--- config.mk ---
export PLATFORM = asap7
export DESIGN_NAME = div_acc
export DESIGN_NICKNAME = d
export VERILOG_FILES = /design/src/rtl/div_acc.sv
export SDC_FILE = /design/constraint.sdc
export NUM_CORES = 1
export LEC_CHECK = 0
export BUFFER_PORTS_ARGS = -buffer_cell BUFx2_ASAP7_75t_R
export CORE_UTILIZATION = 30
export CORNER = BC
export CTS_CLUSTER_SIZE = 10
export DETAILED_ROUTE_END_ITERATION = 10
export GPL_ROUTABILITY_DRIVEN = 0
export HOLD_SLACK_MARGIN = 12.0
export PLACE_DENSITY = 0.59
export SETUP_SLACK_MARGIN = 20.0
export SYNTH_ARGS = -nofsm -noshare
export SYNTH_HDL_FRONTEND = slang
export SYNTH_SLANG_ARGS = --single-unit
--- constraint.sdc ---
# times in ps, capacitances in fF
create_clock -name Clk -period 430 [get_ports Clk]
set_input_delay 86 -clock Clk [delete_from_list [all_inputs] [get_ports Clk]]
set_output_delay 86 -clock Clk [all_outputs]
set_load 10 [all_outputs]
--- src/rtl/div_acc.sv ---
// Divide accelerator: replaces the subtract-loop divide idiom with four injected instruction pairs.
// Define DIV_ACC_RADIX4_EN for a radix-4 divider (2 quotient bits per cycle); the default is radix-2.
module div_acc (
    input  logic             Clk,
    input  logic             Reset,
    input  logic             StartDiv102,
    input  logic [15:0]      Divident,
    input  logic [15:0]      Divisor,
    input  logic             Abort,
    output logic             AccBusy,
    output logic             SelAccInst101,
    output logic [1:0][15:0] InstFromAcc101,
    output logic             DivDone,
    output logic             DivErr
);

`ifdef DIV_ACC_RADIX4_EN
    localparam int unsigned STEPS = 8;
    localparam int unsigned QW    = 16;
`else
    localparam int unsigned STEPS = 15;
    localparam int unsigned QW    = 15;
`endif

    typedef enum logic [1:0] {IDLE, DIV, FIX, INJ} state_t;

    state_t           state;
    logic [3:0]       step_cnt;
    logic [1:0]       pair_cnt;
    logic [14:0]      num;
    logic [14:0]      den;
    logic [QW-1:0]    quo;
    logic [14:0]      rem;
    logic [14:0]      m_res;
    logic             sel_q;
    logic [1:0][15:0] inst_q;
    logic             done_q;
    logic             err_q;

    logic [QW-1:0]    quo_nxt;
    logic [14:0]      rem_nxt;
    logic [14:0]      n_fix;
    logic [14:0]      m_fix;
    logic [15:0]      s1;
    logic             unused_msb;

    assign unused_msb = Divident[15] ^ Divisor[15];

    // One restoring step: returns {quotient bit, new partial remainder}.
    function automatic logic [15:0] rstep(input logic [14:0] r, input logic b,
                                          input logic [14:0] dv);
        logic [15:0] t;
        t = {r, b};
        if (t >= {1'b0, dv})
            return {1'b1, 15'(t - {1'b0, dv})};
        else
            return {1'b0, t[14:0]};
    endfunction

`ifdef DIV_ACC_RADIX4_EN
    logic [15:0] s2;
    always_comb begin
        s1      = rstep(rem, quo[QW-1], den);
        s2      = rstep(s1[14:0], quo[QW-2], den);
        rem_nxt = s2[14:0];
        quo_nxt = {quo[QW-3:0], s1[15], s2[15]};
    end
`else
    always_comb begin
        s1      = rstep(rem, quo[QW-1], den);
        rem_nxt = s1[14:0];
        quo_nxt = {quo[QW-2:0], s1[15]};
    end
`endif

    // Loop results derived from Q/R: M = n*d - N reduces to d-R, 0 or d, so no multiplier.
    always_comb begin
        n_fix = '0;
        m_fix = '0;
        if (num == '0) begin
            n_fix = 15'd1;
            m_fix = den;
        end else if (rem == '0) begin
            n_fix = quo[14:0];
            m_fix = '0;
        end else begin
            n_fix = quo[14:0] + 15'd1;
            m_fix = den - rem;
        end
    end

    always_ff @(posedge Clk or negedge Reset) begin
        if (!Reset) begin
            state    <= IDLE;
            step_cnt <= '0;
            pair_cnt <= '0;
            num      <= '0;
            den      <= '0;
            quo      <= '0;
            rem      <= '0;
            m_res    <= '0;
            sel_q    <= 1'b0;
            inst_q   <= '0;
            done_q   <= 1'b0;
            err_q    <= 1'b0;
        end else begin
            done_q <= 1'b0;
            err_q  <= 1'b0;
            if (Abort) begin
                state    <= IDLE;
                pair_cnt <= '0;
                sel_q    <= 1'b0;
                inst_q   <= '0;
            end else begin
                case (state)
                    IDLE: begin
                        if (StartDiv102) begin
                            if (Divisor[14:0] == '0) begin
                                err_q <= 1'b1;
                            end else begin
                                num      <= Divident[14:0];
                                den      <= Divisor[14:0];
                                quo      <= QW'(Divident[14:0]);
                                rem      <= '0;
                                step_cnt <= 4'(STEPS - 1);
                                state    <= DIV;
                            end
                        end
                    end
                    DIV: begin
                        quo      <= quo_nxt;
                        rem      <= rem_nxt;
                        step_cnt <= step_cnt - 4'd1;
                        if (step_cnt == '0)
                            state <= FIX;
                    end
                    FIX: begin
                        m_res    <= m_fix;
                        pair_cnt <= '0;
                        sel_q    <= 1'b1;
                        inst_q   <= {16'hEC10, {1'b0, n_fix}};
                        state    <= INJ;
                    end
                    INJ: begin
                        pair_cnt <= pair_cnt + 2'd1;
                        case (pair_cnt)
                            2'd0:    inst_q <= {16'hE308, 16'h0001};
                            2'd1:    inst_q <= {16'hECD0, {1'b0, m_res}};
                            2'd2:    inst_q <= {16'hE308, 16'h0002};
                            default: begin
                                inst_q <= '0;
                                sel_q  <= 1'b0;
                                done_q <= 1'b1;
                                state  <= IDLE;
                            end
                        endcase
                    end
                    default: state <= IDLE;
                endcase
            end
        end
    end

    // Abort must squash injection in the cycle it arrives, ahead of the registered state.
    assign SelAccInst101  = sel_q & ~Abort;
    assign InstFromAcc101 = (sel_q && !Abort) ? inst_q : '0;
    assign AccBusy        = (state != IDLE);
    assign DivDone        = done_q;
    assign DivErr         = err_q;

endmodule

# [Yosys cells after proc, flatten, opt, wreduce, memory -nomap -nowiden]
# Index checks and enable logic that the tools add are counted.
# W data, S select, Z words.
[totals] input_bits=36 output_inout_bits=36 word_cells=86 register_bits=118
[op_classes] bitwise=3 muxes=36 magnitude_cmp=1 n_eq_ne=11 reduce_logical=17 addsub=5
[op_table] operator="$mux W15" count=8
[op_table] operator="$pmux W32 S3" count=1
[op_table] operator="$mux W32" count=2
[op_table] operator="$pmux W32 S2" count=1
[op_table] operator="$pmux W15 S2" count=2
[op_table] operator="$logic_not A15 Y1" count=3
[op_table] operator="$sub A15 B15 Y15" count=2
[op_table] operator="$ge A16 B15 Y1" count=1
[op_table] operator="$mux W16" count=1
[op_table] operator="$add A15 B1 Y15 const B" count=1
[op_table] operator="$mux W2" count=6
[op_table] operator="$ne A3 B3 Y1 const B" count=4
[op_table] operator="$reduce_and A4 Y1" count=3
[op_table] operator="$mux W1" count=9
[op_table] operator="$mux W4" count=2
[op_table] operator="$pmux W2 S4" count=1
[op_table] operator="$pmux W4 S2" count=1
[op_table] operator="$eq A2 B2 Y1 const B" count=3
[op_table] operator="$eq A2 B1 Y1 const B" count=2
[op_table] operator="$logic_not A2 Y1" count=2
[op_table] operator="$logic_not A4 Y1" count=1
[op_table] operator="$ne A2 B2 Y1 const B" count=2
[op_table] operator="$pmux W2 S2" count=1
[op_table] operator="$reduce_and A2 Y1" count=2
[op_table] operator="10 further kinds" count=12

# [Depth between registers and ports, before layout]
[logic_depth] ltp_word=5 depth_mapped=12 mapped_depth_nobuf=11

# [Worst setup path before layout]
# OpenSTA, ideal clock, no wires.
[synth_path] path_kind="input to output" startpoint="input port Abort" endpoint="output port InstFromAcc101[24] in the netlist's numbering" required_time_ps=344.0 path_stages=5 n_path_buf=3 slack_ps=115.5 t_arrival_ps=228.5 cell_sequence="BUFx2 -> OR2x2 -> BUFx2 -> NOR2x1 -> BUFx2"
[synth_rtl] item="start, declared" line_no="9" text="input logic Abort,"
[synth_rtl] item="end, declared" line_no="12" text="output logic [1:0][15:0] InstFromAcc101,"

# [Worst setup path in the final report]
[layout_path] startpoint="register den[1]" endpoint="register rem[8]"
[layout_between] elab_chain_cells=3 elab_cells_between_ends=4 classes_between="add/sub (1); order compare (1); mux (2)"
[layout_rtl] item="start, declared" line_no="31" text="logic [14:0] den;"
[layout_rtl] item="start signal, assigned" line_no="122" text="den <= Divisor[14:0];"
[layout_rtl] item="$sub A15 B15 Y15 / $ge A16 B15 Y1 (equally long branches)" line_no="55, 54"
[layout_rtl] item="$mux W16 (*)" line_no="54" text="if (t >= {1'b0, dv})"
[layout_rtl] item="$pmux W15 S2 (*)" line_no="115" text="case (state)"
[layout_rtl] item="end signal, assigned" line_no="132" text="rem <= rem_nxt;"
[layout_rtl] item="end, declared" line_no="33" text="logic [14:0] rem;"
# Mark *: on every way between the ends. The rest lies on a longest branch, timed or not.
# A chain may end at the register's enable or synchronous reset.

==> results.md <==
* Non-Filler Instances at 1033
* Peak Freq at 2720 MHz
* Yosys warns at 1
* CTS Buffer Depth at 2
* Most area-consuming cells after synthesis: DFFASRHQNx1 37%, XNOR2x2 7.5%, OA21x2 5.3%
* Post-CTS Resized at 0
* Predominant post-synthesis flop cell: DFFASRHQNx1
* Largest net degree at the start of global routing at 47
* # clock sinks at 104
* Slowest-stage cell, CP: AOI21x1
* Top cell type's share of synthesized area at 36.7%
* Initial Util at 30.6%
* Tmin final at 368 ps
* PortBufs at 63
* Worst-path clk slew at 22 ps
* WS Path Type: reg2reg
* Clock Latency Late Sink at 52 ps
* Startpoint types: flip-flop
* Final setup fails at 0
* Most frequent cells in the layout: 104 x DFFASRHQNx1, 104 x TIEHIx1, 65 x BUFx2
* Final HPWL DP at 1820 um
* CTS buffer count at 9
* RSZ-0062 raised after global routing: no
* Setup tns final at 0 ps
* Status: finished, final reports clean
* Final Max Slew Viols at 0
* Synth Cell Area at 107 sq um
* Critical Path End Type: flip-flop
* Maximum Capacitance Violations at 0
* Area leader, netlist: DFFASRHQNx1
* Routed WL per cell at 2.30 um
* Gr usage total at 6.60%
* Final #Nets at 928
* Peak supply drop at 0.00216 V
* CTS tree: done
* Least-Margin Pin Slew at 200 ps
* Crit share post-route at 85.6%
* Post-CTS Hold Buffers at 0
* Seq/Total Area, Yosys at 36.7%
* # placed instances at 1017
* Core area at 351 sq um
* Switch Pwr at 0.000341 W
* Die area at 438 sq um
* Post-DRT Antenna Nets at 0
* DRT Wirelength at 2370 um
* Pint at 0.000586 W
* H-tree depth at 3
* I/O pin count at 72
* Layout cell share with drive strength beyond 1 at 37.5%
* Fin. Hold Viols at 0
* Distinct cells, synth at 44
* Post-synthesis register bit count at 104
* P_leak at 65.7 nW
* Ys async rst share at 100%
* Post-Syn Instances at 762
* WP data arrival at 406 ps
* Sw Ratio at 36.8%
* Via density at 7.23
* Post-CTS Setup Bufs at 0
* Sequential Power Share at 41.2%
* Chip width at 20.9 um
* Critical R2R Launch: den[1]
* Die Ht at 20.9 um
* Cell Pwr Density at 7850 nW/um^2
* First-pass GRT wire length at 3670 um
* Worst-path fanout max at 19
* Clock share of power at 23.2%
* Cell Rows at 69
* Combinational power share at 35.6%
* DR DRC count at 0
* Post-Route Skew at 5.10 ps
* Relative slew slack at 37.5%
* Initial DRC Count at 219
* Critical Path RT at 468 ps
* Via Count at 7472
* Hold Path Origin: m_res[2]
* 1st-pass router iterations at 4
* Critical-path cell list: INVx1 > FAx1 > MAJx2 > OA21x2 > OA211x2 > AOI221x1 > AOI21x1 > AND3x1 > XNOR2x2 > AO22x1
* HP Class: reg2reg
* Vias in the first global route at 6777
* GRT overflow at 0
* Antenna cell count at 0
* Crit path largest cell delay at 62 ps
* Root buf cell: BUFx4
* Synth Area per Inst at 0.141 sq um
* Area Growth Syn to Fin at 10.0%
* Crit path from: den[1]
state kept, by name (all words and copies together), names as in the netlist, 2 cells and up:
name / flops
den: 15
inst_q: 19
m_res: 15
num: 15
quo: 15
rem: 15
state: 2
step_cnt: 4
final cells by class:
| class | count | area [sq um] |
|---|---|---|
| clock buffers | 13 | 1.47 |
| repair buffers | 72 | 5.50 |
| well taps | 138 | 4.02 |
| tie cells | 110 | 4.81 |
| fillers | 1728 | 233 |
| multi-input cells | 542 | 60.4 |
| inverters | 51 | 2.25 |
| flip-flops and latches | 104 | 39.4 |
| clock inverters | 3 | 0.277 |
power by group through the flow:
stage	clock [W]	combinational (W)	sequential, W
6_report	0.000215	0.000330	0.000382
5_1_grt	0.000227	0.000345	0.000386
4_1_cts	0.000218	0.000330	0.000382
3_5_place_dp	0	0.000329	0.000391
3_3_place_gp	0	0.000328	0.000391
2_1_floorplan	0	0.000316	0.000364
cell usage after synthesis (6+ instances only):
cell,number
OAI22x1,7
OA211x2,41
OR3x1,22
OAI21x1,19
XNOR2x2,50
INVx1,50
OA21x2,56
AND2x2,48
AOI21x1,35
NAND2x1,59
OR2x2,13
AO22x1,19
DFFASRHQNx1,104
NOR2x1,31
AND3x1,7
AO21x1,49
MAJx2,18
BUFx2,49
AND4x1,11
XOR2x2,9
AO32x1,6
metal layers:
layer | global-route usage (%) | wire [um]
M2 | 17.1 | 1050
M3 | 12.7 | 1110
M4 | 1.36 | 176
M5 | 1.08 | 36
M6 | 0 | 0
M7 | 0 | 0
worst max-delay path: cells and delay by family, from the launching register on:
family | cells | cell delay (ps)
simple gates | 1 | 33
fa+ha+maj | 2 | 55
flops | 1 | 60
compound gates | 5 | 153
buf+inv | 1 | 24
xor+xnor | 1 | 21
path summary, 6_finish.rpt:
| kind | slack, ps | depth (start not counted) | to |
|---|---|---|---|
| min in group asynchronous | 59 | 1 | quo[5] |
| hold reg to reg | 39 | 1 | m_res[2] |
| hold / removal | 39 | 1 | m_res[2] |
| setup reg to reg | 62 | 10 | rem[8] |
| setup / recovery | 62 | 10 | rem[8] |
| max in group asynchronous | 294 | 2 | inst_q[14] |
through the flow:
step | worst slack (ps) | power [W] | instance area, sq um | utilization [%] | hold slack, ps
after global routing | 49.7 | 0.000958 | 118 | 33.7 | 40.6
after floorplan | 115 | 0.000680 | 112 | - | 36.9
after CTS | 65.2 | 0.000930 | 118 | 33.7 | 39.4
after global placement | 68.3 | 0.000719 | 116 | 33.2 | 38.8
after detailed placement | 67.6 | 0.000721 | 116 | 33.2 | 39.1
final | 61.7 | 0.000927 | 118 | 33.7 | 39.2
cell families after synthesis:
family                   after synthesis  share of synthesized area, %
adder cells (fa/ha/maj)               20                          2.58
AND/OR/NAND/NOR                      208                          17.7
XOR/XNOR                              61                          9.14
flip-flops                           104                          36.7
other                                  2                        0.0815
AO/OA/AOI/OAI                        253                          26.8
buffers and inverters                114                          6.94
(Power assumes the default switching activity.)
